[config.mk]
export PLATFORM = asap7
export DESIGN_NAME = mem_stage_ctrl_flat
export DESIGN_NICKNAME = d
export VERILOG_FILES = /design/src/rtl/mem_stage_ctrl_if.sv /design/src/rtl/mem_stage_ctrl.sv /design/src/flat_wrapper.sv
export SDC_FILE = /design/constraint.sdc
export NUM_CORES = 1
export LEC_CHECK = 0
export ABC_CLOCK_PERIOD_IN_PS = 220
export BUFFER_PORTS_ARGS = -buffer_cell BUFx2_ASAP7_75t_R
export CORE_AREA = 2 2 6.1 6.3
export CORNER = BC
export CTS_BUF_LIST = BUFx4_ASAP7_75t_R
export CTS_CLUSTER_DIAMETER = 15
export DETAILED_ROUTE_END_ITERATION = 6
export DIE_AREA = 0 0 8.1 8.3
export GPL_TIMING_DRIVEN = 0
export PLACE_DENSITY = 0.86
export SYNTH_ARGS = -nofsm -noshare
export SYNTH_HDL_FRONTEND = slang
export SYNTH_SLANG_ARGS = --single-unit
[constraint.sdc]
# times in ps, capacitances in fF
create_clock -name clk -period 220 [get_ports clk]
set_input_delay 44 -clock clk [delete_from_list [all_inputs] [get_ports clk]]
set_output_delay 44 -clock clk [all_outputs]
set_load 3 [all_outputs]
[src/rtl/mem_stage_ctrl_if.sv]
// Pipeline-side handshake bundle for the memory-stage sequencing controller.
// master = pipeline (drives hazard/ME inputs), slave = controller (drives stalls/flushes).
interface mem_stage_ctrl_if;
    logic       me_dm_write;
    logic [1:0] me_ru_data_src;
    logic       me_valid;
    logic [1:0] ex_ru_data_src;
    logic       ex_ru_write;
    logic [4:0] ex_rd;
    logic [4:0] id_rs1;
    logic [4:0] id_rs2;
    logic       branch_taken;
    logic       dm_req;
    logic       dm_we;
    logic       stall_if;
    logic       stall_id;
    logic       stall_ex;
    logic       stall_me;
    logic       bubble_wb;
    logic       flush_id;
    logic       flush_ex;
    logic       busy;

    modport master (
        output me_dm_write, me_ru_data_src, me_valid, ex_ru_data_src, ex_ru_write,
               ex_rd, id_rs1, id_rs2, branch_taken,
        input  dm_req, dm_we, stall_if, stall_id, stall_ex, stall_me, bubble_wb,
               flush_id, flush_ex, busy
    );

    modport slave (
        input  me_dm_write, me_ru_data_src, me_valid, ex_ru_data_src, ex_ru_write,
               ex_rd, id_rs1, id_rs2, branch_taken,
        output dm_req, dm_we, stall_if, stall_id, stall_ex, stall_me, bubble_wb,
               flush_id, flush_ex, busy
    );
endinterface

[src/rtl/mem_stage_ctrl.sv]
// Stall/flush sequencer for the 5-stage core: memory wait states, load-use and branch flush.
// Optional MEM_STAGE_PERF_EN adds saturating stall-cycle and flush counters.
module mem_stage_ctrl #(
    parameter int unsigned WAIT_CYCLES = 2
) (
    input  logic              clk,
    input  logic              rst,
    mem_stage_ctrl_if.slave   bus
`ifdef MEM_STAGE_PERF_EN
    ,
    output logic [15:0]       stall_cycle_cnt,
    output logic [15:0]       flush_cnt
`endif
);
    localparam int unsigned CNT_W = 4;

    typedef enum logic {IDLE, WAIT} state_e;

    state_e           state_q, state_d;
    logic [CNT_W-1:0] cnt_q, cnt_d;
    logic             mem_op;
    logic             mem_stall;
    logic             load_use;

    assign mem_op   = bus.me_valid & (bus.me_dm_write | (bus.me_ru_data_src == 2'b01));
    assign load_use = (bus.ex_ru_data_src == 2'b01) & bus.ex_ru_write & (bus.ex_rd != 5'd0)
                    & ((bus.ex_rd == bus.id_rs1) | (bus.ex_rd == bus.id_rs2));

    always_ff @(posedge clk) begin
        if (rst) begin
            state_q <= IDLE;
            cnt_q   <= '0;
        end else begin
            state_q <= state_d;
            cnt_q   <= cnt_d;
        end
    end

    // Access stalls in IDLE on arrival and in WAIT until cnt reaches zero (completion cycle).
    always_comb begin
        state_d   = state_q;
        cnt_d     = cnt_q;
        mem_stall = 1'b0;
        case (state_q)
            IDLE: begin
                if (mem_op && (WAIT_CYCLES != 0)) begin
                    mem_stall = 1'b1;
                    state_d   = WAIT;
                    cnt_d     = CNT_W'(WAIT_CYCLES - 1);
                end
            end
            WAIT: begin
                if (cnt_q != '0) begin
                    mem_stall = 1'b1;
                    cnt_d     = cnt_q - 1'b1;
                end else begin
                    state_d = IDLE;
                end
            end
        endcase
    end

    // Prioritised pipeline control; everything held low while rst is asserted.
    always_comb begin
        bus.dm_req    = 1'b0;
        bus.dm_we     = 1'b0;
        bus.stall_if  = 1'b0;
        bus.stall_id  = 1'b0;
        bus.stall_ex  = 1'b0;
        bus.stall_me  = 1'b0;
        bus.bubble_wb = 1'b0;
        bus.flush_id  = 1'b0;
        bus.flush_ex  = 1'b0;
        bus.busy      = 1'b0;
        if (!rst) begin
            bus.dm_req = mem_op;
            bus.dm_we  = mem_op & bus.me_dm_write;
            bus.busy   = (state_q == WAIT);
            if (mem_stall) begin
                bus.stall_if  = 1'b1;
                bus.stall_id  = 1'b1;
                bus.stall_ex  = 1'b1;
                bus.stall_me  = 1'b1;
                bus.bubble_wb = 1'b1;
            end else if (bus.branch_taken) begin
                bus.flush_id = 1'b1;
                bus.flush_ex = 1'b1;
            end else if (load_use) begin
                bus.stall_if = 1'b1;
                bus.stall_id = 1'b1;
                bus.flush_ex = 1'b1;
            end
        end
    end

`ifdef MEM_STAGE_PERF_EN
    logic [15:0] stall_cycle_cnt_q;
    logic [15:0] flush_cnt_q;
    logic        stall_any;
    logic        flush_any;

    assign stall_any = bus.stall_if | bus.stall_id | bus.stall_ex | bus.stall_me;
    assign flush_any = bus.flush_id | bus.flush_ex;

    always_ff @(posedge clk) begin
        if (rst) begin
            stall_cycle_cnt_q <= '0;
            flush_cnt_q       <= '0;
        end else begin
            if (stall_any && (stall_cycle_cnt_q != '1)) stall_cycle_cnt_q <= stall_cycle_cnt_q + 16'd1;
            if (flush_any && (flush_cnt_q != '1))       flush_cnt_q       <= flush_cnt_q + 16'd1;
        end
    end

    assign stall_cycle_cnt = stall_cycle_cnt_q;
    assign flush_cnt       = flush_cnt_q;
`endif
endmodule

[src/flat_wrapper.sv]
// flat-port wrapper written by rule: the top's interface ports become plain ports
module mem_stage_ctrl_flat 
#(
    parameter int unsigned WAIT_CYCLES = 2
)
  (clk, rst, bus_me_dm_write, bus_me_ru_data_src, bus_me_valid, bus_ex_ru_data_src, bus_ex_ru_write, bus_ex_rd, bus_id_rs1, bus_id_rs2, bus_branch_taken, bus_dm_req, bus_dm_we, bus_stall_if, bus_stall_id, bus_stall_ex, bus_stall_me, bus_bubble_wb, bus_flush_id, bus_flush_ex, bus_busy);
  mem_stage_ctrl_if bus_i ();
  input  logic clk;
  input  logic rst;
  input wire logic [$bits(bus_i.me_dm_write)-1:0] bus_me_dm_write;
  input wire logic [$bits(bus_i.me_ru_data_src)-1:0] bus_me_ru_data_src;
  input wire logic [$bits(bus_i.me_valid)-1:0] bus_me_valid;
  input wire logic [$bits(bus_i.ex_ru_data_src)-1:0] bus_ex_ru_data_src;
  input wire logic [$bits(bus_i.ex_ru_write)-1:0] bus_ex_ru_write;
  input wire logic [$bits(bus_i.ex_rd)-1:0] bus_ex_rd;
  input wire logic [$bits(bus_i.id_rs1)-1:0] bus_id_rs1;
  input wire logic [$bits(bus_i.id_rs2)-1:0] bus_id_rs2;
  input wire logic [$bits(bus_i.branch_taken)-1:0] bus_branch_taken;
  output wire logic [$bits(bus_i.dm_req)-1:0] bus_dm_req;
  output wire logic [$bits(bus_i.dm_we)-1:0] bus_dm_we;
  output wire logic [$bits(bus_i.stall_if)-1:0] bus_stall_if;
  output wire logic [$bits(bus_i.stall_id)-1:0] bus_stall_id;
  output wire logic [$bits(bus_i.stall_ex)-1:0] bus_stall_ex;
  output wire logic [$bits(bus_i.stall_me)-1:0] bus_stall_me;
  output wire logic [$bits(bus_i.bubble_wb)-1:0] bus_bubble_wb;
  output wire logic [$bits(bus_i.flush_id)-1:0] bus_flush_id;
  output wire logic [$bits(bus_i.flush_ex)-1:0] bus_flush_ex;
  output wire logic [$bits(bus_i.busy)-1:0] bus_busy;
  assign bus_i.me_dm_write = bus_me_dm_write;
  assign bus_i.me_ru_data_src = bus_me_ru_data_src;
  assign bus_i.me_valid = bus_me_valid;
  assign bus_i.ex_ru_data_src = bus_ex_ru_data_src;
  assign bus_i.ex_ru_write = bus_ex_ru_write;
  assign bus_i.ex_rd = bus_ex_rd;
  assign bus_i.id_rs1 = bus_id_rs1;
  assign bus_i.id_rs2 = bus_id_rs2;
  assign bus_i.branch_taken = bus_branch_taken;
  assign bus_dm_req = bus_i.dm_req;
  assign bus_dm_we = bus_i.dm_we;
  assign bus_stall_if = bus_i.stall_if;
  assign bus_stall_id = bus_i.stall_id;
  assign bus_stall_ex = bus_i.stall_ex;
  assign bus_stall_me = bus_i.stall_me;
  assign bus_bubble_wb = bus_i.bubble_wb;
  assign bus_flush_id = bus_i.flush_id;
  assign bus_flush_ex = bus_i.flush_ex;
  assign bus_busy = bus_i.busy;
  mem_stage_ctrl #(.WAIT_CYCLES(WAIT_CYCLES)) u_core (.clk(clk), .rst(rst), .bus(bus_i));
endmodule
[asap7_excerpts/config.mk]
# Excerpt of asap7/config.mk
# The design's config.mk overrides what is set with ?=.
export DONT_USE_CELLS          = *x1p*_ASAP7* *xp*_ASAP7*
export DONT_USE_CELLS          += SDF* ICG*
export PLACE_DENSITY ?= 0.60
export MIN_ROUTING_LAYER       ?= M2
export MIN_CLK_ROUTING_LAYER   ?= M4
export MAX_ROUTING_LAYER       ?= M7
[asap7_excerpts/tech.lef]
# Excerpt of asap7/lef/asap7_tech_1x_201209.lef
LAYER M1
  TYPE ROUTING ;
  DIRECTION VERTICAL ;
  PITCH 0.036 ;
  WIDTH 0.018 ;
END M1
LAYER M2
  TYPE ROUTING ;
  DIRECTION HORIZONTAL ;
  WIDTH 0.018 ;
  PITCH 0.045 0.036 ;
END M2
LAYER M3
  TYPE ROUTING ;
  DIRECTION VERTICAL ;
  PITCH 0.036 ;
  WIDTH 0.018 ;
END M3
LAYER M4
  TYPE ROUTING ;
  DIRECTION HORIZONTAL ;
  PITCH 0.048 ;
  WIDTH 0.024 ;
END M4
LAYER M5
  TYPE ROUTING ;
  DIRECTION VERTICAL ;
  PITCH 0.048 ;
  WIDTH 0.024 ;
END M5
LAYER M6
  TYPE ROUTING ;
  DIRECTION HORIZONTAL ;
  PITCH 0.064 ;
  WIDTH 0.032 ;
END M6
LAYER M7
  TYPE ROUTING ;
  DIRECTION VERTICAL ;
  PITCH 0.064 ;
  WIDTH 0.032 ;
  TYPE ROUTING ;
  DIRECTION VERTICAL ;
END M7
# Excerpt of asap7/lef/asap7sc7p5t_28_R_1x_220121a.lef
SITE asap7sc7p5t
  CLASS CORE ;
  SIZE 0.054 BY 0.270 ;
END asap7sc7p5t
[asap7_excerpts/setRC.tcl]
# Excerpt of asap7/setRC.tcl
# kohm/um and fF/um, for estimates until the routed wires are extracted.
set_layer_rc -layer M2 -resistance 4.62311E-02 -capacitance 1.84542E-01
set_layer_rc -layer M3 -resistance 3.63251E-02 -capacitance 1.53955E-01
set_layer_rc -layer M4 -resistance 2.03083E-02 -capacitance 1.89434E-01
set_layer_rc -layer M5 -resistance 1.93005E-02 -capacitance 1.71593E-01
set_layer_rc -layer M6 -resistance 1.18619E-02 -capacitance 1.76146E-01
set_layer_rc -layer M7 -resistance 1.25311E-02 -capacitance 1.47030E-01
set_wire_rc -signal -resistance 3.23151E-02 -capacitance 1.73323E-01
set_wire_rc -clock -resistance 5.13971E-02 -capacitance 1.44549E-01
[asap7_excerpts/cells.lib]
/* An excerpt, not the whole library; the values are those that the flow read. It holds, for a
   selection of cell families, the type with the most instances after synthesis of run 1. Some cells
   of the worst setup path after synthesis of run 1 are included. Some of that path's arcs have
   their delay table, with only the index points near the path's slews and loads. Where several
   tables fit an arc's edges, the slowest sets its delay; tables that set no delay on this path are
   left out. Units and nominal conditions, the same in each file, are given once. Everything else is
   left out. */
/* asap7/lib/NLDM/asap7sc7p5t_AO_RVT_FF_nldm_211120.lib.gz */
library (asap7sc7p5t_AO_RVT_FF_nldm_211120) {
  delay_model : table_lookup;
  capacitive_load_unit (1,ff);
  leakage_power_unit : "1pW";
  time_unit : "1ps";
  voltage_unit : "1V";
  nom_temperature : 0;
  nom_voltage : 0.77;
  operating_conditions (PVT_0P77V_0C) {
    process : 1;
    temperature : 0;
    voltage : 0.77;
  }
  lu_table_template (delay_template_7x7_x1) {
    variable_1 : input_net_transition;
    variable_2 : total_output_net_capacitance;
  }
  cell (AO22x1_ASAP7_75t_R) {
    area : 0.13122;
    pin (Y) {
      direction : output;
      function : "(A1 * A2) + (B1 * B2)";
      timing () {
        related_pin : "B2";
        timing_sense : positive_unate;
        timing_type : combinational;
        when : "(!A1 * A2 * B1)";
        cell_rise (delay_template_7x7_x1) {
          index_1 ("5, 10");
          index_2 ("1.44, 2.88, 5.76, 11.52");
          values ( \
            "17.6357, 21.9622, 29.8523, 45.0639", \
            "19.1148, 23.3875, 31.3418, 46.5037" \
          );
        }
      }
    }
    pin (A1) {
      direction : input;
      capacitance : 0.415121;
    }
    pin (A2) {
      direction : input;
      capacitance : 0.451093;
    }
    pin (B1) {
      direction : input;
      capacitance : 0.439486;
    }
    pin (B2) {
      direction : input;
      capacitance : 0.466129;
    }
  }
}
/* asap7/lib/NLDM/asap7sc7p5t_INVBUF_RVT_FF_nldm_220122.lib.gz */
library (asap7sc7p5t_INVBUF_RVT_FF_nldm_211120) {
  lu_table_template (delay_template_7x7_x1) {
    variable_1 : input_net_transition;
    variable_2 : total_output_net_capacitance;
  }
  cell (BUFx2_ASAP7_75t_R) {
    area : 0.0729;
    pin (Y) {
      direction : output;
      function : "A";
      timing () {
        related_pin : "A";
        timing_sense : positive_unate;
        timing_type : combinational;
        cell_rise (delay_template_7x7_x1) {
          index_1 ("20, 40");
          index_2 ("2.88, 5.76, 11.52");
          values ( \
            "19.4002, 23.4934, 31.2509", \
            "23.184, 27.2907, 35.1222" \
          );
        }
      }
    }
    pin (A) {
      direction : input;
      capacitance : 0.577042;
    }
  }
  cell (INVx1_ASAP7_75t_R) {
    area : 0.04374;
    leakage_power () {
      value : 32.6162;
    }
    pin (Y) {
      direction : output;
      function : "!A";
    }
    pin (A) {
      direction : input;
      capacitance : 0.683716;
    }
  }
}
/* asap7/lib/NLDM/asap7sc7p5t_OA_RVT_FF_nldm_211120.lib.gz */
library (asap7sc7p5t_OA_RVT_FF_nldm_211120) {
  lu_table_template (delay_template_7x7_x1) {
    variable_1 : input_net_transition;
    variable_2 : total_output_net_capacitance;
  }
  cell (OA21x2_ASAP7_75t_R) {
    area : 0.10206;
    leakage_power () {
      value : 118.393;
    }
    pin (Y) {
      direction : output;
      function : "(A1 * B) + (A2 * B)";
      timing () {
        related_pin : "A1";
        timing_sense : positive_unate;
        timing_type : combinational;
        cell_rise (delay_template_7x7_x1) {
          index_1 ("10, 20, 40");
          index_2 ("1.44, 2.88, 5.76");
          values ( \
            "17.2546, 19.8084, 24.1784", \
            "20.0816, 22.6091, 26.9702", \
            "24.225, 26.8158, 31.2289" \
          );
        }
      }
    }
    pin (A1) {
      direction : input;
      capacitance : 0.618357;
    }
    pin (A2) {
      direction : input;
      capacitance : 0.64849;
    }
    pin (B) {
      direction : input;
      capacitance : 0.636321;
    }
  }
}
/* asap7/lib/NLDM/asap7sc7p5t_SIMPLE_RVT_FF_nldm_211120.lib.gz */
library (asap7sc7p5t_SIMPLE_RVT_FF_nldm_250407) {
  lu_table_template (delay_template_7x7) {
    variable_1 : input_net_transition;
    variable_2 : total_output_net_capacitance;
  }
  cell (AND5x1_ASAP7_75t_R) {
    area : 0.11664;
    pin (Y) {
      direction : output;
      function : "(A * B * C * D * E)";
      timing () {
        related_pin : "E";
        timing_sense : positive_unate;
        timing_type : combinational;
        cell_rise (delay_template_7x7) {
          index_1 ("5, 10, 20");
          index_2 ("5.76, 11.52");
          values ( \
            "43.2578, 59.1709", \
            "43.8972, 59.8088", \
            "44.9093, 60.8201" \
          );
        }
      }
    }
    pin (A) {
      direction : input;
      capacitance : 0.565781;
    }
    pin (B) {
      direction : input;
      capacitance : 0.521039;
    }
    pin (C) {
      direction : input;
      capacitance : 0.519626;
    }
    pin (D) {
      direction : input;
      capacitance : 0.519304;
    }
    pin (E) {
      direction : input;
      capacitance : 0.560405;
    }
  }
  cell (XNOR2x2_ASAP7_75t_R) {
    area : 0.16038;
    cell_leakage_power : 154.365;
    leakage_power () {
      value : 154.365;
    }
    pin (Y) {
      direction : output;
      function : "(A * B) + (!A * !B)";
      timing () {
        related_pin : "A";
        timing_sense : non_unate;
        timing_type : combinational;
        cell_rise (delay_template_7x7) {
          index_1 ("5, 10");
          index_2 ("1.44, 2.88, 5.76");
          values ( \
            "20.7353, 23.0027, 27.0735", \
            "21.8907, 24.1635, 28.2302" \
          );
        }
      }
    }
    pin (A) {
      direction : input;
      capacitance : 1.08224;
    }
    pin (B) {
      direction : input;
      capacitance : 1.01434;
    }
  }
}
/* asap7/lib/NLDM/asap7sc7p5t_SEQ_RVT_FF_nldm_220123.lib */
library (asap7sc7p5t_SEQ_RVT_FF_nldm_220123) {
  cell (DFFHQNx1_ASAP7_75t_R) {
    area : 0.2916;
    leakage_power () {
      value : 150.698;
    }
    pin (QN) {
      direction : output;
      function : "IQN";
    }
    pin (CLK) {
      direction : input;
      capacitance : 0.52201;
    }
    pin (D) {
      direction : input;
      capacitance : 0.62135;
    }
    ff (IQN,IQNN) {
      clocked_on : "CLK";
      next_state : "!D";
    }
  }
}
# Yosys cells after proc, flatten, opt, wreduce, memory -nomap -nowiden
# Index checks and enable logic that the tools add are counted.
[classes]
addsub = 1
eq_ne = 6
mux = 21
bitwise_logic = 8
n_reduce_logical = 3
[ops]
columns = ["operator", "n"]
rows = [
  ["1-bit two-way mux", 17],
  ["5-bit equality test", 2],
  ["4-bit two-way mux", 2],
  ["4-bit one-hot mux with 2 select lines", 1],
  ["1-bit AND", 5],
  ["5-bit nonzero test", 1],
  ["2-bit by 1-bit equality test with 1-bit output (second input constant)", 2],
  ["4-bit nonzero test", 1],
  ["4-bit by 1-bit subtractor with 4-bit output (second input constant)", 1],
  ["2-bit by 1-bit inequality test with 1-bit output (second input constant)", 1],
  ["2-bit inequality test (second input constant)", 1],
  ["1-bit OR", 2],
  ["1-bit one-hot mux with 2 select lines", 1],
  ["2-bit AND reduction", 1],
  ["1-bit inverter", 1],
]
[word_totals]
ff_bits = 5
inputBits = 25
out_inout_bits = 10
wordCells = 41

# Longest topological paths before layout
# Gate-level depths: netlist of run 1.
[depth]
ltp_word = 8
ltp_mapped = 5
mapped_depth_nobuf = 4

# Least setup slack after synthesis of run 1
# OpenSTA, ideal clock, no wires.
[synth_timing]
path_type = "in2out"
startpoint = "input bus_ex_rd[0]"
endpoint = "output bus_stall_if"
arrival_ps = 153.8
path_slack_ps = 22.2
path_stages = 5
cell_sequence = "XNOR2x2 > AND5x1 > OA21x2 > AO22x1 > BUFx2"
[synth_via]
elab_chain_cells = 7
elab_cells_between_ends = 10
cone_classes = "eq/ne: 2; mux: 4; bitwise: 3; reduce/logical: 1"
[synth_lines]
columns = ["item", "line", "text"]
rows = [
  ["start: declaration", "flat_wrapper.sv:15", "input wire logic [$bits(bus_i.ex_rd)-1:0] bus_ex_rd;"],
  ["5-bit equality test or 5-bit nonzero test (tied branches)", "mem_stage_ctrl.sv:27, mem_stage_ctrl.sv:26", ""],
  ["1-bit OR or 1-bit AND (tied branches)", "mem_stage_ctrl.sv:27, mem_stage_ctrl.sv:26", ""],
  ["1-bit AND *", "mem_stage_ctrl.sv:27", "& ((bus.ex_rd == bus.id_rs1) | (bus.ex_rd == bus.id_rs2));"],
  ["1-bit two-way mux * (4 in series)", "-", ""],
  ["end: declaration", "flat_wrapper.sv:21", "output wire logic [$bits(bus_i.stall_if)-1:0] bus_stall_if;"],
]
# Every way passes the cells marked *; elsewhere a longest branch is shown, timed or not.

# Final worst setup path of run 1
[layout_timing]
startpoint = "register u_core.cnt_q[2]"
endpoint = "output bus_flush_id"
[layout_via]
elab_chain_cells = 5
[layout_lines]
columns = ["item", "line", "text"]
rows = [
  ["start: declaration", "mem_stage_ctrl.sv:20", "logic [CNT_W-1:0] cnt_q, cnt_d;"],
  ["start signal: assignment", "mem_stage_ctrl.sv:35", "cnt_q <= cnt_d;"],
  ["4-bit nonzero test", "mem_stage_ctrl.sv:53", "if (cnt_q != '0) begin"],
  ["1-bit two-way mux", "mem_stage_ctrl.sv:53", ""],
  ["1-bit one-hot mux with 2 select lines", "mem_stage_ctrl.sv:44", "case (state_q)"],
  ["1-bit two-way mux", "mem_stage_ctrl.sv:79", "if (mem_stall) begin"],
  ["1-bit two-way mux", "mem_stage_ctrl.sv:75", "if (!rst) begin"],
  ["end: declaration", "flat_wrapper.sv:26", "output wire logic [$bits(bus_i.flush_id)-1:0] bus_flush_id;"],
]
# Every way passes these cells.

# Use of the excerpt's cells after synthesis of run 1
[synth_cells_by_type]
columns = ["cell_type", "n", "total_area_um2"]
rows = [
  ["XNOR2x2", 10, 1.604],
  ["INVx1", 9, 0.394],
  ["DFFHQNx1", 5, 1.458],
  ["OA21x2", 4, 0.408],
  ["BUFx2", 3, 0.219],
  ["AND5x1", 2, 0.233],
  ["AO22x1", 1, 0.131],
  ["types not in the excerpt (15)", 25, 2.508],
  ["all cells", 59, 6.955],
]

# Cell delays on the worst setup path before layout of run 1
# OpenSTA, ideal clock, no wires.
[synth_launch]
path_type = "in2out"
input_arrival_ps = 44.0
[synth_arcs]
columns = ["cell_type", "pins", "edges", "input_transition_ps", "fanout", "output_load_fF", "cell_delay_ps"]
rows = [
  ["XNOR2x2", "A -> Y", "fall -> rise", 0.0, 1, 0.56, 18.2],
  ["AND5x1", "E -> Y", "rise -> rise", 6.4, 1, 0.61, 29.2],
  ["OA21x2", "A1 -> Y", "rise -> rise", 11.7, 2, 1.11, 17.2],
  ["AO22x1", "B2 -> Y", "rise -> rise", 7.8, 2, 3.58, 24.7],
  ["BUFx2", "A -> Y", "rise -> rise", 25.4, 1, 3.00, 20.6],
]
[synth_capture]
arrival_ps = 153.8
t_required_ps = 176.0
path_slack_ps = 22.2

==> run_results.csv, run 1 <==
group,metric,value,unit
outcome,status,"complete, no violations",
floorplan,core,16.2,sq um
finish,seq_area,1.47,sq um
drt,drtAntennaViolNets,0,
synthesis,synthCells,59,
timing,period_share,0.983,
setup_path,critPathLaunchType,"flop",
synthesis,synth_compound_gate_area_share,0.243,
drt,vias,703,
worst_hold_path,min_path_type,"input port to flop",
floorplan,start_util,0.430,
setup_path,regToRegStartpoint,"u_core.cnt_q[2]$_SDFFE_PP0P_",
placed_design,hpwl,178,um
synthesis,synth_seq_area_share,0.210,
synthesis,ys.flop_type,"DFFHQNx1",
timing,timing.fmax,4.63,GHz
synthesis,syn-cell-area,6.96,sq um
grt,grt_start_max_net_pins,9,
placed_design,port_buffers,34,
timing,hold_violations,0,
placed_design,routabilityCongestion,0.501,
setup_path,critPathKind,"flop to primary output",
power,power.leakage,0.00807,uW
synthesis,yosysMostFrequentCell,"XNOR2x2",
setup_path,cp.buffers_inverters,1,
power,ir_drop,3.29,mV
synthesis,synth.top_cells.by_area,"XNOR2x2, DFFHQNx1, OA21x2, INVx1, AND2x2",
flow_run,drv_cap,0,
synthesis,synth.avg_cell_area,0.118,sq um
floorplan,die_width,8.10,um
clock_tree,numCtsBuffers,3,
grt,grt_use_total,0.0365,
floorplan,fp-row-count,15,
synthesis,synth_comb_area_leader,"compound AO/OA/AOI/OAI gates",
timing,maxSlewViolCount,0,
setup_path,crit_path_max_fanout,3,
placed_design,dp_slack,0.885,ps
finish,layout.nets,131,
drt,wire_per_inst,1.53,um
setup_path,cp_top_family,"compound AO/OA/AOI/OAI gates",
timing,setup_ws,3.79,ps
setup_path,worstPathCellList,"AND3x1, AO21x2, OA211x2, AND2x2, BUFx2",
synthesis,synth_fa_ha_area_frac,0,
clock_tree,path_clk_slew,8,ps
synthesis,yosys.area_share.simple,0.229,
drt,drc_errors,0,
grt,grt_pass1_wl,320,um
grt,grt_overflow,0,
timing,skew,0.618,ps
setup_path,end_kind,"primary output",
drt,wl_m2,77,um
setup_path,worstPathRequired,176,ps
finish,area_growth,66.2,%
drt,firstDrtPassIters,2,
grt,grt_pass1_vias,697,
finish,multi_input_area,4.90,sq um
floorplan,die_h,8.30,um
finish,diodes,0,
synthesis,ys_top_cells_by_count,"XNOR2x2, INVx1, DFFHQNx1",
finish,drive_gt1_frac,0.714,
drt,dr_wl_m4,27,um
drt,wl_m3,80,um
timing,setup_viol,0,
synthesis,ys_warn_count,1,
clock_tree,cts_buffer_depth,2,
synthesis,synth_cell_types,22,
power,power_density,13200,nW/um^2
worst_hold_path,hp-start,"rst",
setup_path,cpPeakStageDelay,37,ps
clock_tree,clk_latency,33,ps
clock_tree,cts_sinks,5,
finish,fin_util,0.714,
clock_tree,cts-root-buf,"BUFx4",
drt,drt-initial-drc-count,13,
synthesis,synth_xor_area_frac,0.231,
floorplan,dieArea,67.2,sq um
synthesis,synth_fp_nets,84,
timing,relSlewSlack,0.882,
synthesis,synthArstFlopShare,0,
drt,vias_per_cell,5.21,
clock_tree,h-tree-depth,1,
setup_path,arrival,172,ps
floorplan,ios,35,
synthesis,synth_top_area_frac,0.231,
setup_path,startpoint,"u_core.cnt_q[2]$_SDFFE_PP0P_",
synthesis,ys_ff_latch,5,
drt,wirelength,206,um
synthesis,yosysTopAreaCell,"XNOR2x2",
timing,fin_crit,216,ps
timing,tightest_slew,37.8,ps
finish,n_fill_cell,97,
setup_path,critical_path.slowest_cell,"DFFHQNx1",
clock_tree,cts_tree,"done",
worst min-delay path, delay by kind of cell:
kind | cells | cell delay [ps]
buf+inv | 2 | 29
compound gates | 1 | 17
layout by cell type (no fill, tap or decap), types with 3 or more instances in the layout:
cell type,count
DFFHQNx1,4
BUFx4,4
AND2x2,4
BUFx2,33
INVx1,9
OA211x2,3
OA21x2,4
XNOR2x2,10
BUFx3,11
report_power, final:
| part | internal, uW | switching (uW) |
|---|---|---|
| clock network | 42.9 | 13.4 |
| registers | 36.7 | 1.21 |
| logic | 35.7 | 23.0 |
| total | 115 | 37.7 |
per-layer routing:
metal,vias to the layer above,track usage,part of all wire
M1,294,-,-
M2,345,0.0719,0.37
M3,51,0.0645,0.39
M4,13,0.0180,0.13
M5,0,0.0261,0.097
M6,0,0,0
M7,-,0,0
state kept, by name, indices dropped and copies added (netlist names):
name,count
u_core.cnt_q,4
u_core.state_q,1
layout make-up:
class,count,share of cell area
Inverter,9,0.0340
Timing Repair Buffer,42,0.284
Multi-Input combinational cell,42,0.424
Sequential cell,5,0.127
Buffer,3,0.0202
Clock buffer,4,0.0353
Tap cell,30,0.0757
metrics by stage:
stage                     hold WS [ps]  std cells  area, sq um  TNS [ps]  total power, uW
after floorplan                   48.3         59         6.95         0             70.1
after global placement            50.0        123         10.3         0             88.8
after detailed placement          51.2        123         10.3         0             89.3
after CTS                         46.5        131         11.1         0              148
after global routing              47.6        135         11.6    -0.706              157
final                             47.3        135         11.6         0              153
cells by family (layout without fill, tap and decap cells):
group                  count (synthesis)  after routing
AO/OA/AOI/OAI                         15             15
XOR/XNOR                              10             10
buffers and inverters                 12             58
flip-flops                             5              5
AND/OR/NAND/NOR                       17             17
what timing repair did:
action                                  4_1_cts  5_1_grt
setup buffers                                 4        4
cloned                                        0        0
pin swaps                                     2        2
hold buffers                                  0        0
endpoints found under the setup margin        6        5
gates resized for setup                       1        6
hold endpoints to repair                      0        0
worst paths after layout:
check,slack [ps],end,cells after the start
min reg2reg,52,u_core.cnt_q[2]$_SDFFE_PP0P_,2
max reg2reg,73,u_core.cnt_q[0]$_SDFFE_PP0P_,5
min,47,u_core.cnt_q[1]$_SDFFE_PP0P_,3
max,4,bus_flush_id,5
Note: power is estimated with default switching activity, not from simulation.
==> run 2, diff against run 1 <==
Settings changed: CORE_AREA 2 2 6.1 6.3 to unset, CORE_MARGIN set to 2, CORE_UTILIZATION set to 35, DIE_AREA 0 0 8.1 8.3 to unset, PLACE_DENSITY 0.86 to 0.74.
==> run 2 against run 1 <==
Effect of this change:
- sequential power about the same
- clock power increased by 1%
- fmax increased by 0.35%
- final cell count decreased by 1.5%
- die area increased by 6.4%
==> run_results.csv, run 2 (same netlist as run 1, synthesis figures left out) <==
group,metric,value,unit
floorplan,start_util,0.393,
clock_tree,h-tree-depth,1,
timing,whs,46.9,ps
setup_path,critPathKind,"flop to primary output",
clock_tree,cts-root-buf,"BUFx4",
placed_design,dp_slack,0.491,ps
power,ir_drop,2.69,mV
clock_tree,cts_tree,"done",
timing,maxSlewViolCount,0,
drt,wl_m3,70,um
clock_tree,path_clk_slew,8,ps
timing,fin_crit,215,ps
finish,n_fill_cell,117,
power,intPower,114,uW
setup_path,crit_path_max_fanout,3,
placed_design,postPlaceCellArea,10.3,sq um
drt,drc_errors,0,
floorplan,dieArea,71.5,sq um
timing,timing.fmax,4.64,GHz
drt,vias,689,
power,p_sw,37.7,uW
setup_path,rrSetupSlack,78,ps
setup_path,arrival,171,ps
timing,tightest_slew,36.2,ps
drt,vias_per_cell,5.18,
clock_tree,cts_buffer_depth,2,
finish,multi_input_area,4.90,sq um
drt,wl_m2,70,um
floorplan,fp-row-count,15,
power,p_total,152,uW
setup_path,crit_path_end,"bus_stall_me",
floorplan,die_h,8.46,um
floorplan,ios,35,
clock_tree,hold_buffers,0,
power,power_density,13300,nW/um^2
timing,period_share,0.979,
finish,final_common_cell,"BUFx2",
placed_design,dp_cells,123,
drt,drtAntennaViolNets,0,
drt,wire_per_inst,1.49,um
placed_design,port_buffers,34,
power,p_seq_frac,0.249,
finish,largest-register,"u_core.cnt_q",
setup_path,end_kind,"primary output",
setup_path,critPathLaunchType,"flop",
clock_tree,cts_sinks,5,
outcome,status,"complete, no violations",
finish,largestRegisters,"u_core.cnt_q x4, u_core.state_q x1",
clock_tree,numCtsBuffers,3,
worst_hold_path,min_path_type,"input port to flop",
finish,diodes,0,
finish,final_cell_mix,"BUFx2, XNOR2x2, INVx1, BUFx3",
power,p_clk_frac,0.376,
timing,relSlewSlack,0.887,
drt,wirelength,198,um
clock_tree,clk_latency,34,ps
grt,grt_start_max_net_pins,9,
flow_run,drv_cap,0,
finish,fin_area,11.4,sq um
finish,largest_reg_flops,4,
placed_design,hpwl,176,um
power,power.leakage,0.00788,uW
setup_path,r2r_end,"u_core.cnt_q[0]$_SDFFE_PP0P_",
grt,grt_pass1_vias,629,
finish,drive_gt1_frac,0.709,
timing,setup_viol,0,
power,p_comb_frac,0.375,
floorplan,core,17.7,sq um
finish,area_growth,63.7,%
placed_design,routabilityCongestion,0.489,
drt,firstDrtPassIters,3,
grt,grt_overflow,0,
finish,layoutNonFillerInstCount,133,
setup_path,worstPathRequired,176,ps
worst_hold_path,hp-start,"rst",
timing,hold_violations,0,
setup_path,regToRegStartpoint,"u_core.cnt_q[0]$_SDFFE_PP0P_",
drt,drt-initial-drc-count,7,
grt,grt_use_total,0.0333,
setup_path,r2r_cells,6,
power,swShare,0.249,
floorplan,die_width,8.46,um
drt,dr_wl_m4,29,um
finish,layout.nets,129,
setup_path,startpoint,"u_core.cnt_q[0]$_SDFFE_PP0P_",
timing,setup_ws,4.56,ps
finish,seq_area,1.47,sq um
timing,skew,0.801,ps
grt,grt_pass1_wl,294,um
[run 2: metrics by stage]
step            util  TNS (ps)
4_1_cts        0.626         0
3_5_place_dp   0.582         0
6_report       0.643         0
2_1_floorplan      -         0
5_1_grt        0.643    -0.521
3_3_place_gp   0.582         0
[run 2: final cells by class]
class | instances | share of cell area
Multi-Input combinational cell | 42 | 0.430
Clock buffer | 4 | 0.0359
Timing Repair Buffer | 41 | 0.280
Tap cell | 30 | 0.0768
Sequential cell | 5 | 0.129
Buffer | 2 | 0.0128
Inverter | 9 | 0.0346
[run 2: worst min path at each step]
stage                                               to  cells past startpoint
final                     u_core.cnt_q[1]$_SDFFE_PP0P_                      3
after global routing      u_core.cnt_q[1]$_SDFFE_PP0P_                      3
after CTS                 u_core.cnt_q[1]$_SDFFE_PP0P_                      3
after detailed placement  u_core.cnt_q[2]$_SDFFE_PP0P_                      2
after global placement    u_core.cnt_q[2]$_SDFFE_PP0P_                      2
after floorplan           u_core.cnt_q[2]$_SDFFE_PP0P_                      2
[run 2: power by group through the flow]
stage	clock network, uW	logic (uW)	registers (uW)
2_1_floorplan	0	31.1	39.0
3_3_place_gp	0	49.6	39.2
3_5_place_dp	0	50.0	39.2
4_1_cts	57.4	53.8	37.8
5_1_grt	59.2	59.0	37.8
6_report	57.1	57.0	37.8
[run 2: per-layer routing]
metal | track usage | vias to the layer above | part of all wire
M2 | 0.0580 | 332 | 0.35
M4 | 0.0230 | 17 | 0.15
M3 | 0.0548 | 50 | 0.35
M7 | 0 | - | 0
M1 | - | 290 | -
M5 | 0.0317 | 0 | 0.14
M6 | 0 | 0 | 0
[run 2: repair_timing]
item | 4_1_cts | 5_1_grt
pin swaps | 2 | 4
setup endpoints to repair | 6 | 5
setup buffers | 4 | 3
resized for setup | 1 | 5
[run 2: critical path, cell delays in order, from the launching register on]
cell and delay [ps]:
DFFHQNx1 38, AND3x1 21, AO21x2 20, OAI21x1 12
AND2x2 18, BUFx2 14, BUFx3 14
==> run 3, diff against run 2 <==
Settings changed: BUFFER_PORTS_ARGS -buffer_cell BUFx2_ASAP7_75t_R to unset, CTS_BUF_LIST BUFx4_ASAP7_75t_R to unset, DONT_BUFFER_PORTS set to 1, PLACE_DENSITY 0.74 to 0.58.
==> run 3 against run 2 <==
Effect of this change:
- clock skew is 0.56 ps higher
- non-clock buffer count is 38 lower
- register-to-register slack worse by 3 ps
- via count is 23% lower
- first-iteration DRC count is 14% lower
- core utilization is 17 points lower
- sequential cell count stayed put
- final area is 27% lower
==> run_results.csv, run 3 (same netlist as run 1, synthesis figures left out) <==
group,metric,value,unit
outcome,status,"complete, no violations",
drt,wl_m3,59,um
clock_tree,cts_buffer_depth,2,
timing,relSlewSlack,0.874,
timing,whs,35.8,ps
placed_design,port_buffers,0,
clock_tree,path_clk_slew,9,ps
setup_path,critPathKind,"flop to primary output",
floorplan,start_util,0.393,
finish,largest-register,"u_core.cnt_q",
floorplan,ios,35,
setup_path,worstPathCellList,"AND3x1, AO21x2, OAI21x1, AO22x2, BUFx3",
finish,n_fill_cell,95,
drt,drtAntennaViolNets,0,
power,p_sw,31.2,uW
floorplan,core,17.7,sq um
drt,drc_errors,0,
timing,tns,0,ps
setup_path,arrival,170,ps
floorplan,die_h,8.46,um
timing,rsz0062_at_grt,"no",
placed_design,routabilityCongestion,0.520,
clock_tree,hold_buffers,0,
drt,vias_per_cell,5.57,
clock_tree,cts-root-buf,"BUFx2",
power,intPower,80.8,uW
drt,vias,529,
setup_path,rrSetupSlack,75,ps
finish,largest_reg_flops,4,
grt,grt_use_total,0.0310,
drt,wirelength,180,um
finish,layoutNonFillerInstCount,95,
finish,final_common_cell,"XNOR2x2",
clock_tree,cts_sinks,5,
timing,fin_crit,214,ps
power,power_density,13400,nW/um^2
floorplan,fp-row-count,15,
timing,skew,1.37,ps
clock_tree,numCtsBuffers,3,
finish,layout.nets,91,
timing,timing.fmax,4.66,GHz
timing,setup_viol,0,
placed_design,dp_cells,89,
floorplan,die_width,8.46,um
grt,grt_pass1_vias,522,
grt,grt_start_max_net_pins,9,
timing,period_share,0.975,
setup_path,worstPathRequired,176,ps
power,p_clk_frac,0.348,
grt,grt_pass1_wl,258,um
power,p_comb_frac,0.310,
floorplan,dieArea,71.5,sq um
drt,drt-initial-drc-count,6,
setup_path,r2r_cells,4,
power,swShare,0.279,
drt,wl_m2,46,um
finish,area_growth,19.7,%
timing,tightest_slew,40.4,ps
setup_path,critical_path.slowest_cell,"DFFHQNx1",
finish,drive_gt1_frac,0.523,
flow_run,drv_cap,0,
setup_path,crit_path_max_fanout,4,
power,p_total,112,uW
grt,grt_overflow,0,
clock_tree,cts_tree,"done",
drt,dr_wl_m4,45,um
power,ir_drop,2.65,mV
finish,diodes,0,
setup_path,critPathLaunchType,"flop",
placed_design,hpwl,160,um
setup_path,end_kind,"primary output",
power,p_seq_frac,0.342,
worst_hold_path,min_path_type,"input port to flop",
worst_hold_path,whs_path_depth,2,
finish,largestRegisters,"u_core.cnt_q x4, u_core.state_q x1",
drt,wire_per_inst,1.89,um
timing,maxSlewViolCount,0,
power,power.leakage,0.00552,uW
timing,hold_violations,0,
finish,final_cell_mix,"XNOR2x2, INVx1, BUFx2",
clock_tree,clk_latency,27,ps
clock_tree,h-tree-depth,1,
drt,firstDrtPassIters,2,
setup_path,cpPeakStageDelay,45,ps
run 3: path summary, 6_finish.rpt:
check / from / end
setup reg to reg: u_core.cnt_q[0]$_SDFFE_PP0P_ / u_core.cnt_q[0]$_SDFFE_PP0P_
setup / recovery: u_core.cnt_q[0]$_SDFFE_PP0P_ / bus_stall_if
hold / removal: rst / u_core.cnt_q[1]$_SDFFE_PP0P_
hold reg to reg: u_core.cnt_q[2]$_SDFFE_PP0P_ / u_core.cnt_q[2]$_SDFFE_PP0P_
run 3: cell type report:
| type | count | area, sq um | area share |
|---|---|---|---|
| inverter | 9 | 0.394 | 0.0473 |
| sequential | 5 | 1.46 | 0.175 |
| tap | 30 | 0.875 | 0.105 |
| multi-input combinational | 42 | 4.90 | 0.588 |
| buffer | 3 | 0.233 | 0.0280 |
| timing repair buffer | 2 | 0.175 | 0.0210 |
| clock buffer | 4 | 0.292 | 0.0350 |
run 3: worst max-delay path: cells and delay by family (launching register included):
kind	cells	cell delay, ps
AND/OR/NAND/NOR	1	22
flip-flops	1	45
buffers and inverters	1	17
AO/OA/AOI/OAI	3	59
run 3: power by group through the flow:
stage                     Sequential [uW]  Clock, uW  Combinational [uW]
after CTS                            38.2       39.1                33.8
after detailed placement             39.3          0                33.0
final                                38.3       39.0                34.7
after floorplan                      39.0          0                31.1
after global placement               39.3          0                32.9
after global routing                 38.3       40.9                36.0
run 3: stage by stage:
stage                util  area (sq um)  setup slack (ps)
global placement    0.442          7.83              17.2
floorplan               -          6.95              22.2
CTS                 0.464          8.22            0.0136
global route        0.470          8.33             0.956
detailed placement  0.442          7.83              16.9
finish              0.470          8.33              5.55
run 3: timing repair:
| item | CTS | global route |
|---|---|---|
| pin swaps | 0 | 3 |
| gates resized for setup | 1 | 1 |
| endpoints found under the setup margin | 1 | 3 |
| setup buffers | 1 | 1 |
run 3: metal layers:
metal  up-vias  share of wire  track usage
M2         248           0.26       0.0392
M7           -              0            0
M6           0              0            0
M5           0           0.16       0.0329
M1         214              -            -
M3          47           0.33       0.0472
M4          20           0.25       0.0402
